--- config.mk ---
export PLATFORM = ihp-sg13g2
export DESIGN_NAME = game_over_ctrl
export DESIGN_NICKNAME = d
export VERILOG_FILES = /design/src/rtl/game_over_ctrl.sv
export SDC_FILE = /design/constraint.sdc
export NUM_CORES = 1
export LEC_CHECK = 0
export BUFFER_PORTS_ARGS = -buffer_cell sg13g2_buf_2
export CAP_MARGIN = 20
export CORE_MARGIN = 24
export CORE_UTILIZATION = 41
export CTS_BUF_LIST = sg13g2_buf_4 sg13g2_buf_8
export DETAILED_ROUTE_END_ITERATION = 8
export SETUP_SLACK_MARGIN = 0.3
export SLEW_MARGIN = 0
export SYNTH_ARGS = -nofsm -noshare
export SYNTH_HDL_FRONTEND = slang
export SYNTH_SLANG_ARGS = --single-unit
--- constraint.sdc ---
create_clock -name clk -period 2.7 [get_ports clk]
set_clock_uncertainty 0.2 [all_clocks]
set_input_delay 0.135 -clock clk [delete_from_list [all_inputs] [get_ports clk]]
set_output_delay 0.135 -clock clk [all_outputs]
set_load 0.05 [all_outputs]
--- src/rtl/game_over_ctrl.sv ---
`timescale 1ns/1ps
// game_over_ctrl: Pong match sequencer. It gates play, picks the winner, and blinks and holds
// the win screen. It then pulses game_reset and waits in IDLE for the next start.
module game_over_ctrl #(
   parameter int unsigned WIN_SCORE      = 7,
   parameter int unsigned BLINK_FRAMES   = 30,
   parameter int unsigned HOLD_FRAMES    = 600,
   parameter int unsigned LOCKOUT_FRAMES = 60,
   // must match the color codes in global_symbols.vh; both nonzero so 3'b000 is blank
   parameter logic [2:0]  PLAYER_1_COLOR = 3'b100,
   parameter logic [2:0]  PLAYER_2_COLOR = 3'b001
) (
   input  logic       clk,
   input  logic       rst_n,
   input  logic       frame_tick,
   input  logic       start,
   input  logic [3:0] score_p1,
   input  logic [3:0] score_p2,
   output logic       game_run,
   output logic       game_reset,
   output logic [2:0] winner,
   output logic [2:0] winner_latched
);

   localparam int unsigned HW = (HOLD_FRAMES  > 1) ? $clog2(HOLD_FRAMES)  : 1;
   localparam int unsigned BW = (BLINK_FRAMES > 1) ? $clog2(BLINK_FRAMES) : 1;
   localparam logic [HW-1:0] HOLD_LAST  = HW'(HOLD_FRAMES - 1);
   localparam logic [BW-1:0] BLINK_LAST = BW'(BLINK_FRAMES - 1);

   typedef enum logic [1:0] {S_IDLE, S_PLAY, S_SHOW, S_CLEAR} state_t;

   state_t        state_q, state_d;
   logic [HW-1:0] hold_cnt_q, hold_cnt_d;
   logic [BW-1:0] blink_cnt_q, blink_cnt_d;
   logic          blink_on_q, blink_on_d;
   logic [2:0]    latched_q, latched_d;
   logic [2:0]    winner_q, winner_d;
   logic          game_run_q, game_run_d;
   logic          game_reset_q, game_reset_d;
   logic          hold_done, start_ok;

   assign hold_done = frame_tick && (hold_cnt_q == HOLD_LAST);
   assign start_ok  = start && (32'(hold_cnt_q) >= LOCKOUT_FRAMES);

   always_comb begin
      state_d     = state_q;
      hold_cnt_d  = hold_cnt_q;
      blink_cnt_d = blink_cnt_q;
      blink_on_d  = blink_on_q;
      latched_d   = latched_q;
      case (state_q)
         S_IDLE: if (start) state_d = S_PLAY;
         S_PLAY: begin
            // fixed priority: P1 wins a same-cycle tie
            if (32'(score_p1) >= WIN_SCORE) begin
               state_d   = S_SHOW;
               latched_d = PLAYER_1_COLOR;
            end else if (32'(score_p2) >= WIN_SCORE) begin
               state_d   = S_SHOW;
               latched_d = PLAYER_2_COLOR;
            end
         end
         S_SHOW: begin
            if (hold_done || start_ok) begin
               state_d = S_CLEAR;
            end else if (frame_tick) begin
               if (hold_cnt_q != HOLD_LAST) hold_cnt_d = hold_cnt_q + 1'b1;
               if (blink_cnt_q == BLINK_LAST) begin
                  blink_cnt_d = '0;
                  blink_on_d  = ~blink_on_q;
               end else begin
                  blink_cnt_d = blink_cnt_q + 1'b1;
               end
            end
         end
         S_CLEAR: state_d = S_IDLE;
         default: state_d = S_IDLE;
      endcase

      // fresh counters with the text visible on entry; everything idle outside SHOW
      if (state_d == S_SHOW && state_q != S_SHOW) begin
         hold_cnt_d  = '0;
         blink_cnt_d = '0;
         blink_on_d  = 1'b1;
      end
      if (state_d != S_SHOW) begin
         hold_cnt_d  = '0;
         blink_cnt_d = '0;
         blink_on_d  = 1'b0;
         latched_d   = '0;
      end

      game_run_d   = (state_d == S_PLAY);
      game_reset_d = (state_d == S_CLEAR);
      winner_d     = (state_d == S_SHOW && blink_on_d) ? latched_d : 3'b000;
   end

   always_ff @(posedge clk or negedge rst_n) begin
      if (!rst_n) begin
         state_q      <= S_IDLE;
         hold_cnt_q   <= '0;
         blink_cnt_q  <= '0;
         blink_on_q   <= 1'b0;
         latched_q    <= '0;
         winner_q     <= '0;
         game_run_q   <= 1'b0;
         game_reset_q <= 1'b0;
      end else begin
         state_q      <= state_d;
         hold_cnt_q   <= hold_cnt_d;
         blink_cnt_q  <= blink_cnt_d;
         blink_on_q   <= blink_on_d;
         latched_q    <= latched_d;
         winner_q     <= winner_d;
         game_run_q   <= game_run_d;
         game_reset_q <= game_reset_d;
      end
   end

   assign game_run       = game_run_q;
   assign game_reset     = game_reset_q;
   assign winner         = winner_q;
   assign winner_latched = latched_q;

endmodule

==> run summary, run 1 <==
Setup violations remaining at the end of the flow were counted as 0. In this run the power spent charging and discharging nets is 0.196 mW. Critical path class: input port to flip-flop.

The yosys synthesis warning count came out at 1. The worst setup path is launched from an input port. In the routed layout, each cell is associated on average with a via count of 5.73.

The multi-input gate area in the final layout was 947 um^2. The total of fill cells in the finished design is 311. The type of the worst min-delay path was input port to flip-flop. For the number of buffers created by CTS, the log shows 5. The final wirelength was 3610 um; the remaining routing DRC violations was 0. The tools report the data required time of the worst path as 2570 ps. The tree is rooted in a buf_4. Total negative slack: 0 ps. Net switching is 21.7% of the power. The normalized max-slew margin was 89.1%; the latest clock arrival within the worst-skew pair was 190 ps. The run gives 19 as the cell row count. After clock tree synthesis, the clock-pin slew on the worst setup and hold paths is 50 ps. Sequential cells were found to cover 55.8% of the synthesized design area.

The die covers 15,000 um^2. The run gives 1270 um^2 as the footprint of the flip-flops and latches. The number of nets in the final layout is 171, and the remaining global-route overflow is 0. The total vias in the final route came out at 911. The period utilization came out at 62.0%. The placeable core region was 5340 um^2. The flow ran to the end, and the final reports show no timing, DRC or antenna violations. The power per cell area came out at 350 nW/um^2.

The tools report the number of design-rule violations left by the first detailed-router iteration as 65. TritonCTS built the clock tree. Total count of max-transition violations in the final report: 0. For this configuration, the core starts out at a cell density of 42.8%. The tree built by TritonCTS fans out to 26 sinks. The mean instance size in the synthesized netlist came out at 18.0 um^2.

Of the total power, combinational logic draws 16.8%. The flow inserted 0 tap cells. The first global-routing pass estimated 5920 um of wire.

Data arrives at the worst endpoint at 1550 ps. In this run the worst path has a maximum fanout of 8. Final HPWL from detailed placement: 2850 um. Summed over all cells, the static leakage comes to 185 nW. Number of flip-flops and latches in the synthesized netlist: 26. 0 antenna diodes ended up in the layout. The number of top-level pins was 20; the proportion of layout cells with a drive suffix above 1 was 17.0%. Leaving out fill and tap cells, the most frequent cells in the layout are 26 x dfrbpq_1, 20 x nor2_1, 19 x buf_2. Setup repair after global routing left no endpoint under its margin. The tools report the maximum clock path buffer count as 2.

Counting tap cells, the placed design contains a total of 149 instances. From left edge to right edge, the die measures 123 um. The H-tree generated during clock tree synthesis spans 2 levels. Input and output buffers added on the ports amount to 19. The synthesized netlist net count was 139.

The initial antenna violation count is 0. The run gives 0 as the max-fanout violation count. The reported max-cap violation count is 0.

The routed wire length per instance is 22.7 um, and the shortest clock period the worst path allows after layout is 1670 ps. The run gives 159 as the number of cells in the finished layout apart from fillers. For the pin with the worst max-slew slack, the measured transition is 273 ps. The run gives 0.470 as the routability congestion estimate from global placement. The number of distinct library cells after synthesis is 25, and the proportion of power drawn by flip-flops and latches is 66.7%. Chip height: 123 um. The tools report the synthesized netlist cell count as 127.

In this run, post-CTS repair resized a total of 0 instances. Derived from the worst setup path, the maximum achievable clock frequency is 0.598 GHz. Total routing usage reported by global routing: 3.35%. The worst setup path is captured at a flip-flop.

The first detailed-routing pass took 4 iterations. Internal power comes to 0.706 mW. IR analysis of the VDD net gives a maximum drop of 2.53 mV.

The logs give 983 for the number of global-route vias before repair and 2280 um^2 for the summed instance area of the synthesized netlist. The part of the power in the clock network was 16.6%. The count of nets left with antenna violations once routing finished came out at 0.

For the hold violation total from the final report, the log shows 0. The relative area change from synthesis to final layout was 12.9%. The most common cell after layout, fill and taps aside was dfrbpq_1. Entering global routing, the biggest net connects 9 pins.
==> cells in the mapped netlist <==
cell type / number / area share (%)
and4_1: 1 / 0.64
xor2_1: 6 / 3.8
and3_1: 3 / 1.7
xnor2_1: 6 / 3.8
dfrbpq_1: 26 / 56
nor4_1: 1 / 0.48
and2_1: 2 / 0.79
buf_8: 2 / 2.1
nand3_1: 9 / 3.6
inv_1: 3 / 0.71
nand2b_1: 5 / 2.0
a21oi_1: 6 / 2.4
nor2_1: 20 / 6.4
nor4_2: 1 / 0.95
nand3b_1: 2 / 1.1
nor2b_1: 5 / 2.0
or2_2: 1 / 0.48
nand2_1: 7 / 2.2
or2_1: 1 / 0.40
nor3_1: 7 / 2.8
a21o_1: 2 / 1.1
a21oi_2: 1 / 0.64
a22oi_1: 1 / 0.47
o21ai_1: 6 / 2.4
nand4_1: 3 / 1.4
==> what timing repair did <==
action,in CTS,in global routing
setup buffers,0,0
hold buffers,3,0
endpoints found under the setup margin,0,0
hold endpoints to repair,6,0
==> path summary, 6_finish.rpt <==
path / from / endpoint / slack (ps) / cells after the start
worst max-delay path: frame_tick / hold_cnt_q[3]$_DFFE_PN0P_ / 1030 / 8
worst min register to register: winner_latched[1]$_DFF_PN0_ / winner_latched[1]$_DFF_PN0_ / 100 / 1
min in group asynchronous: rst_n / hold_cnt_q[7]$_DFFE_PN0P_ / 310 / 2
worst min-delay path: score_p1[3] / game_run$_DFF_PN0_ / 10 / 4
worst max register to register: hold_cnt_q[2]$_DFFE_PN0P_ / hold_cnt_q[3]$_DFFE_PN0P_ / 1210 / 6
max in group asynchronous: rst_n / game_reset$_DFF_PN0_ / 1460 / 4
==> kinds of logic (layout without fill, tap and decap cells) <==
group	after synthesis	in the layout	synth area share, %
flops	26	26	55.8
xor+xnor	12	12	7.63
buf+inv	5	37	2.78
simple gates	68	68	26.8
compound gates	16	16	6.99
==> power by group through the flow <==
stage	Combinational [mW]	Clock, mW	Sequential, mW
after floorplan	0.0979	0	0.625
after global placement	0.146	0	0.607
after detailed placement	0.149	0	0.609
after CTS	0.153	0.155	0.601
after global routing	0.169	0.165	0.605
final	0.151	0.149	0.601
==> worst max-delay path: stages <==
cell,delay [ps]
dlygate4sd3_1,350
buf_2,120
nand3_1,120
nor4_2,180
a21oi_2,110
o21ai_1,250
buf_1,210
nor2_1,70
==> metal layers <==
| layer | vias up | wire length, um | global-route usage, % | part of all wire (%) |
|---|---|---|---|---|
| Metal4 | 0 | 17 | 0 | 0.47 |
| Metal1 | 515 | - | - | - |
| Metal2 | 392 | 2170 | 8.92 | 60 |
| Metal5 | - | 0 | 0 | 0 |
| Metal3 | 4 | 1420 | 4.95 | 39 |
==> per-stage QoR <==
stage / instance area, um^2 / total power [mW] / hold WS, ps / worst slack [ps] / utilization (%)
6_report: 2580 / 0.902 / 10.1 / 1030 / 48.3
5_1_grt: 2580 / 0.939 / 28.5 / 915 / 48.3
4_1_cts: 2580 / 0.909 / 13.0 / 1040 / 48.3
3_5_place_dp: 2450 / 0.758 / 88.9 / 1210 / 45.8
3_3_place_gp: 2450 / 0.753 / 82.2 / 1280 / 45.8
2_1_floorplan: 2280 / 0.723 / 32.0 / 1410 / -
==> registers in the layout, summed over array words and instances (netlist names) <==
signal,cells
winner,3
blink_on_q,1
game_run,1
state_q,2
winner_latched,3
blink_cnt_q,5
hold_cnt_q,10
game_reset,1
==> layout make-up <==
| class | count | share of cell area, % |
|---|---|---|
| repair buffers | 27 | 9.99 |
| clock inverters | 2 | 0.422 |
| multi-input cells | 96 | 36.7 |
| inverters | 3 | 0.633 |
| clock buffers | 5 | 2.81 |
| flip-flops and latches | 26 | 49.4 |
No activity file was read; power rests on OpenSTA's default activity.
==> run 2: changes to the inputs <==
==> constraint.sdc (replaced) <==
create_clock -name clk -period 1.4 [get_ports clk]
set_clock_uncertainty 0.2 [all_clocks]
set_input_delay 0.07 -clock clk [delete_from_list [all_inputs] [get_ports clk]]
set_output_delay 0.07 -clock clk [all_outputs]
set_load 0.05 [all_outputs]
==> run summary, run 2 (synthesis gave the netlist of run 1 again) <==
The run gives 1170 ps (-380 ps) as the data arrival time of the critical path. In the layout the commonest cells are 22 x buf_2, 15 x dfrbpq_1, 15 x buf_1. The starting utilization of the core area is 42.8% (unchanged). The maximum clock path buffer count was 2 (unchanged). The proportion of layout cells with a drive suffix above 1 is 36.4% (+19 points). The normalized max-slew margin is 88.8% (-0.28 points), and the Metal4 wire length is 57 um (+240%).

The global-route wire length before repair came out at 6460 um (+9.1%). TritonCTS built the clock tree. The final critical path takes up 91.6% of the cycle. The minimum setup slack after placement came out at 98.1 ps (-1110 ps). Type of the worst min-delay path: input port to flip-flop. The logs give 0 (unchanged) for the reported max-cap violation count and 2 (unchanged) for the number of H-tree branching levels. The tree is rooted in a buf_4.

Remaining global-route overflow: 0 (unchanged). The horizontal die dimension works out to 123 um (unchanged). The flip-flop count of the largest register, all copies and words added is 10 (unchanged).

The checks that failed: negative hold slack. The final HPWL from detailed placement is 2920 um (+2.5%). The sum of Metal3 wire segment lengths after detailed routing was 1560 um (+9.8%); the actual slew at the worst max-slew pin was 280 ps (+6.98 ps). Most common cell after layout, fill and taps aside: buf_2.

The run gives 19 (unchanged) as the cell row count. The logs give 26 (unchanged) for the clock sink count and 4 (unchanged) for the number of search-and-repair iterations in the first detailed-routing pass. The chip height is 123 um (unchanged), and the number of buffers added on ports is 19 (unchanged). The number of buffers created by CTS was 5 (unchanged). The number of top-level pins was 20 (unchanged).

The total negative slack was 0 ps (unchanged); the clock transition time at the flip-flop clock pins of the worst setup and hold paths was 50 ps (about the same). The total vias in the final route came out at 1,025 (+13%). The run gives 5340 um^2 (unchanged) as the placeable core region. The total count of max-transition violations in the final report was 0 (unchanged); the max-fanout violation count was 0 (unchanged). Remaining routing DRC violations: 0 (unchanged). The number of nets in the final layout was 187 (+9.4%); the minimum hold slack was -29.9 ps (-40.0 ps). The number of hold-repair buffers added at the cts stage was 4 (+1).

The total die area is 15,000 um^2 (unchanged), and the data required time of the worst path is 1280 ps (-1290 ps). The initial antenna violation count was 0 (unchanged). The final wirelength is 4300 um (+19%), and the hold violation total from the final report is 1 (+1). For the wire length the detailed router placed on Metal2, the log shows 2680 um (+24%). The run gives 0 (unchanged) as the number of diodes. STA classifies the critical path endpoint as a flip-flop.

The logs give 0 (unchanged) for the count of endpoints failing setup in the final report and 5.75 mV (+130%) for the worst IR drop on VDD. The tools report the leakage power figure as 167 nW (-9.4%). The routability congestion estimate from global placement came out at 0.478 (+1.6%). Setup repair after global routing could not meet its margin everywhere. The power per cell area works out to 647 nW/um^2 (+85%). The biggest fanout along the worst timing path is 8 (unchanged), and the shortest clock period the worst path allows after layout is 1280 ps. The well-tap cell count is 0 (unchanged). Number of design-rule violations left by the first detailed-router iteration: 61 (-6.2%). The number of nets with antenna violations after detailed routing is 0 (unchanged), and the post-layout worst setup margin is 117 ps (-909 ps).

The average vias per placed instance works out to 5.82 (+1.6%). The relative area change from synthesis to final layout was 24.6%. The routed wire length per instance is 24.4 um (+7.6%), and the total routing usage reported by global routing is 3.81% (+0.46 points). The maximum clock rate was 0.779 GHz; the latest clock arrival within the worst-skew pair was 200 ps (about the same). The run gives 1,020 (+3.8%) as the number of global-route vias before repair. The flow ran to the end, but the final reports show violations. The critical path class was flip-flop to flip-flop. The tools report the largest net degree at the start of global routing as 9 (unchanged).

The register with the most flip-flops in the final layout is hold_cnt_q. STA classifies the critical path startpoint as a flip-flop. The largest registers in the layout are hold_cnt_q (10), blink_cnt_q (5).
## run 2: repair_timing
item,CTS,global route
endpoints found under the setup margin,23,25
cloned,0,0
hold endpoints to repair,10,1
resized for setup,19,14
setup buffers,10,5
pin swaps,13,17
## run 2: path summary, 6_finish.rpt
path	endpoint	slack, ps	start	depth (start not counted)
setup reg to reg	hold_cnt_q[9]$_DFFE_PN0P_	120	hold_cnt_q[9]$_DFFE_PN0P_	6
min in group asynchronous	hold_cnt_q[8]$_DFFE_PN0P_	280	rst_n	2
hold reg to reg	winner_latched[1]$_DFF_PN0_	100	winner_latched[1]$_DFF_PN0_	1
max in group asynchronous	blink_cnt_q[4]$_DFFE_PN0P_	410	rst_n	3
setup / recovery	hold_cnt_q[9]$_DFFE_PN0P_	120	hold_cnt_q[9]$_DFFE_PN0P_	6
hold / removal	game_run$_DFF_PN0_	-30	score_p2[3]	4
## run 2: worst max-delay path, stage by stage, from the launching register on
cell	delay [ps]
dfrbpq_2	220
nand2b_1	90
nor4_2	170
a21oi_2	100
o21ai_1	160
buf_4	180
nor2_2	50
## run 2: per-layer routing
metal	part of all wire, %	global-route usage, %
Metal5	0	0
Metal2	62	10.5
Metal4	1.3	0
Metal3	36	5.39
## run 2: power by group
group	switching, mW	internal (mW)
Clock	0.161	0.139
Combinational	0.234	0.144
Sequential	0.0425	1.12
## run 2: stage by stage
stage	util (%)	hold slack (ps)	instance area, um^2	power (mW)	std cells
after floorplan	-	-33.0	2300	1.40	127
after global placement	46.0	79.3	2460	1.46	149
after detailed placement	46.0	84.1	2460	1.47	149
after CTS	51.5	-38.9	2750	1.81	171
after global routing	53.3	-21.2	2850	1.91	176
final	53.3	-29.9	2850	1.84	176
## run 2: area by class of cell
cell class                      instances  area, um^2
Clock buffer                            5        72.6
Fill cell                             313        2500
Sequential cell                        26        1290
Multi-Input combinational cell         96        1040
Inverter                                3        18.1
Clock inverter                          3        16.3
Timing Repair Buffer                   43         403
==> run 3: changes to the inputs <==
--- a/config.mk
+++ b/config.mk
@@ -9,7 +9,7 @@
 export CAP_MARGIN = 20
 export CORE_MARGIN = 24
 export CORE_UTILIZATION = 41
-export CTS_BUF_LIST = sg13g2_buf_4 sg13g2_buf_8
+export CTS_BUF_LIST = sg13g2_buf_8 sg13g2_buf_16
 export DETAILED_ROUTE_END_ITERATION = 8
 export SETUP_SLACK_MARGIN = 0.3
 export SLEW_MARGIN = 0
==> run summary, run 3 (synthesis gave the netlist of run 1 again) <==
The initial antenna violation count came out at 0 (unchanged). The tree is rooted in a buf_8. The remaining routing DRC violations is 0 (unchanged), and the global-route wire length before repair is 6520 um (+0.90%). The path class of the tightest hold or removal check is input port to flip-flop.

The layer flagged by global routing as most heavily used is Metal2. The worst setup path is of the flip-flop to flip-flop kind. Sort of element at the end of the critical path: a flip-flop. The run gives 1,045 (+2.5%) as the number of global-route vias before repair. Global routing Metal2 resource utilization: 10.1% (-0.36 points). Counting flops per register, the top entry is hold_cnt_q.

The actual slew at the worst max-slew pin was 237 ps (-43.4 ps); the starting utilization of the core area was 42.8% (unchanged). The number of design-rule violations left by the first detailed-router iteration is 54 (-11%), and the normalized max-slew margin is 90.6% (+1.7 points). The run gives 0 (unchanged) as the remaining global-route overflow.

For the core occupancy in the finished layout, the log shows 53.3% (about the same). In the layout the commonest cells are 21 x buf_2, 15 x nor2_1, 15 x dfrbpq_1. The worst IR drop on VDD was 4.49 mV (-22%); the final wirelength was 4080 um (-5.1%). The flip-flop count of the largest register, all copies and words added was 10 (unchanged). The data required time of the worst path was 1230 ps (-50 ps). The logic depth of the worst path, buffers included is 6 (unchanged). The design area was 2850 um^2 (about the same); the number of search-and-repair iterations in the first detailed-routing pass was 4 (unchanged). The run gives 184 (-1.6%) as the number of nets in the final layout. The max-fanout violation count was 0 (unchanged); the power per cell area was 694 nW/um^2 (+7.2%). The total vias in the final route is 1,012 (-1.3%). In the final layout, the registers with the most flip-flops are hold_cnt_q (10), blink_cnt_q (5).

The routed wire length per instance came out at 23.6 um (-3.4%). The buffering stage count on the worst path with inverters included came out at 1 (unchanged). The length in cells of the worst reg-to-reg path was 6 (unchanged). The maximum clock rate is 0.812 GHz (+4.2%). Type of origin of the critical path: a flip-flop.

The latest clock arrival within the worst-skew pair is 140 ps (-60 ps). The shortest clock period the worst path allows after layout is 1230 ps (-51.3 ps), and the area of placed instances is 2460 um^2 (unchanged). The average vias per placed instance works out to 5.85 (+0.44%).

The tools report the total instance count after detailed placement as 149 (unchanged). The clock transition time at the flip-flop clock pins of the worst setup and hold paths was 30 ps (-20 ps); the reported max-cap violation count was 0 (unchanged). The number of H-tree branching levels is 2 (unchanged), and the total die area is 15,000 um^2 (unchanged). The number of cells in the finished layout apart from fillers came out at 173 (-1.7%). The biggest fanout along the worst timing path came out at 8 (unchanged).

The Metal4 track demand over resource in global routing was 0.180% (+0.18 points); the total negative slack was 0 ps (unchanged). The tools report the final HPWL from detailed placement as 2920 um (unchanged). The run gives 26 (unchanged) as the clock sink count. TritonCTS built the clock tree.

The run finished with clean final reports. The number of buffers created by CTS came out at 5 (unchanged). Setup repair after global routing could not meet its margin everywhere. The routability congestion estimate from global placement was 0.478 (unchanged).

The proportion of layout cells with a drive suffix above 1 was 34.1% (-2.3 points). The depth of the worst hold-timing path is 4 (unchanged), and the total of fill cells in the finished design is 305 (-2.6%). In this design, the largest share of critical-path delay is due to simple AND/OR/NAND/NOR gates.

The tools report the number of top-level pins as 20 (unchanged). The chip height came out at 123 um (unchanged). The run gives 5340 um^2 (unchanged) as the placeable core region. The logs give 19 (unchanged) for the cell row count and 170 nW (+1.5%) for the leakage power figure. For the number of diodes, the log shows 0 (unchanged). Data arrival time of the critical path: 1060 ps (-110 ps). The relative area change from synthesis to final layout is 24.7% (about the same). The horizontal die dimension works out to 123 um (unchanged). The logs give 0 (-1) for the hold violation total from the final report and 9 (unchanged) for the largest net degree at the start of global routing.

Maximum clock path buffer count: 2 (unchanged). The signal on the critical path passes through nand2b_1 -> nor4_2 -> a21oi_2 -> o21ai_1 -> buf_4 -> nor2_1. The number of buffers added on ports is 19 (unchanged), and the number of nets with antenna violations after detailed routing is 0 (unchanged). The slowest stage of the critical path belongs to the cell dfrbpq_2. The total routing usage reported by global routing is 3.87% (+0.059 points).

The total count of max-transition violations in the final report is 0 (unchanged). The period utilization is 88.0% (-3.7 points). The run gives 5.74% (+0.35 points) as the global-route track usage on Metal3. Most common cell after layout, fill and taps aside: buf_2. The count of endpoints failing setup in the final report was 0 (unchanged); the well-tap cell count was 0 (unchanged).

The largest incremental delay on the critical path was 200 ps (-20 ps).
-- run 3: metrics by stage --
stage / hold WS [ps] / setup slack [ps] / power [mW]
detailed placement: 84.1 / 98.1 / 1.47
CTS: -4.13 / 174 / 1.99
global route: 18.7 / 90.2 / 2.06
finish: 6.44 / 168 / 1.98
floorplan: -33.0 / 137 / 1.40
global placement: 79.3 / 139 / 1.46
-- run 3: worst min-delay path: cells and delay by family --
| family | cells | cell delay [ps] |
|---|---|---|
| buf+inv | 1 | 50 |
| compound gates | 1 | 80 |
| simple gates | 2 | 100 |
-- run 3: timing repair --
item / 4_1_cts / 5_1_grt
setup buffers: 9 / 4
pin swaps: 14 / 7
gates resized for setup: 25 / 4
hold buffers: 3 / 0
gates cloned: 0 / 0
setup endpoints to repair: 23 / 24
endpoints found under the hold margin: 8 / 0
-- run 3: final cells by class --
cell class,count,area (um^2),share of cell area (%)
repair buffers,40,377,13.2
inverters,3,18.1,0.637
multi-input cells,96,1030,36.0
flip-flops and latches,26,1290,45.4
clock inverters,3,16.3,0.573
clock buffers,5,118,4.14
-- run 3: worst paths after layout --
path | endpoint | start | slack [ps]
setup reg to reg | hold_cnt_q[3]$_DFFE_PN0P_ | hold_cnt_q[9]$_DFFE_PN0P_ | 170
max in group asynchronous | blink_cnt_q[4]$_DFFE_PN0P_ | rst_n | 360
min in group asynchronous | hold_cnt_q[8]$_DFFE_PN0P_ | rst_n | 330
hold reg to reg | winner_latched[1]$_DFF_PN0_ | winner_latched[1]$_DFF_PN0_ | 100
hold / removal | game_run$_DFF_PN0_ | score_p1[3] | 6
setup / recovery | hold_cnt_q[3]$_DFFE_PN0P_ | hold_cnt_q[9]$_DFFE_PN0P_ | 170
-- run 3: power breakdown --
part | total [mW] | internal [mW] | switching [mW]
combinational | 0.358 | 0.139 | 0.219
sequential | 1.17 | 1.13 | 0.0420
clock | 0.449 | 0.270 | 0.178
total | 1.98 | 1.54 | 0.439
-- run 3: routing by layer --
layer   vias up  wire length (um)
Metal2      451              2440
Metal5        -                 0
Metal4        0                86
Metal1      551                 -
Metal3       10              1550
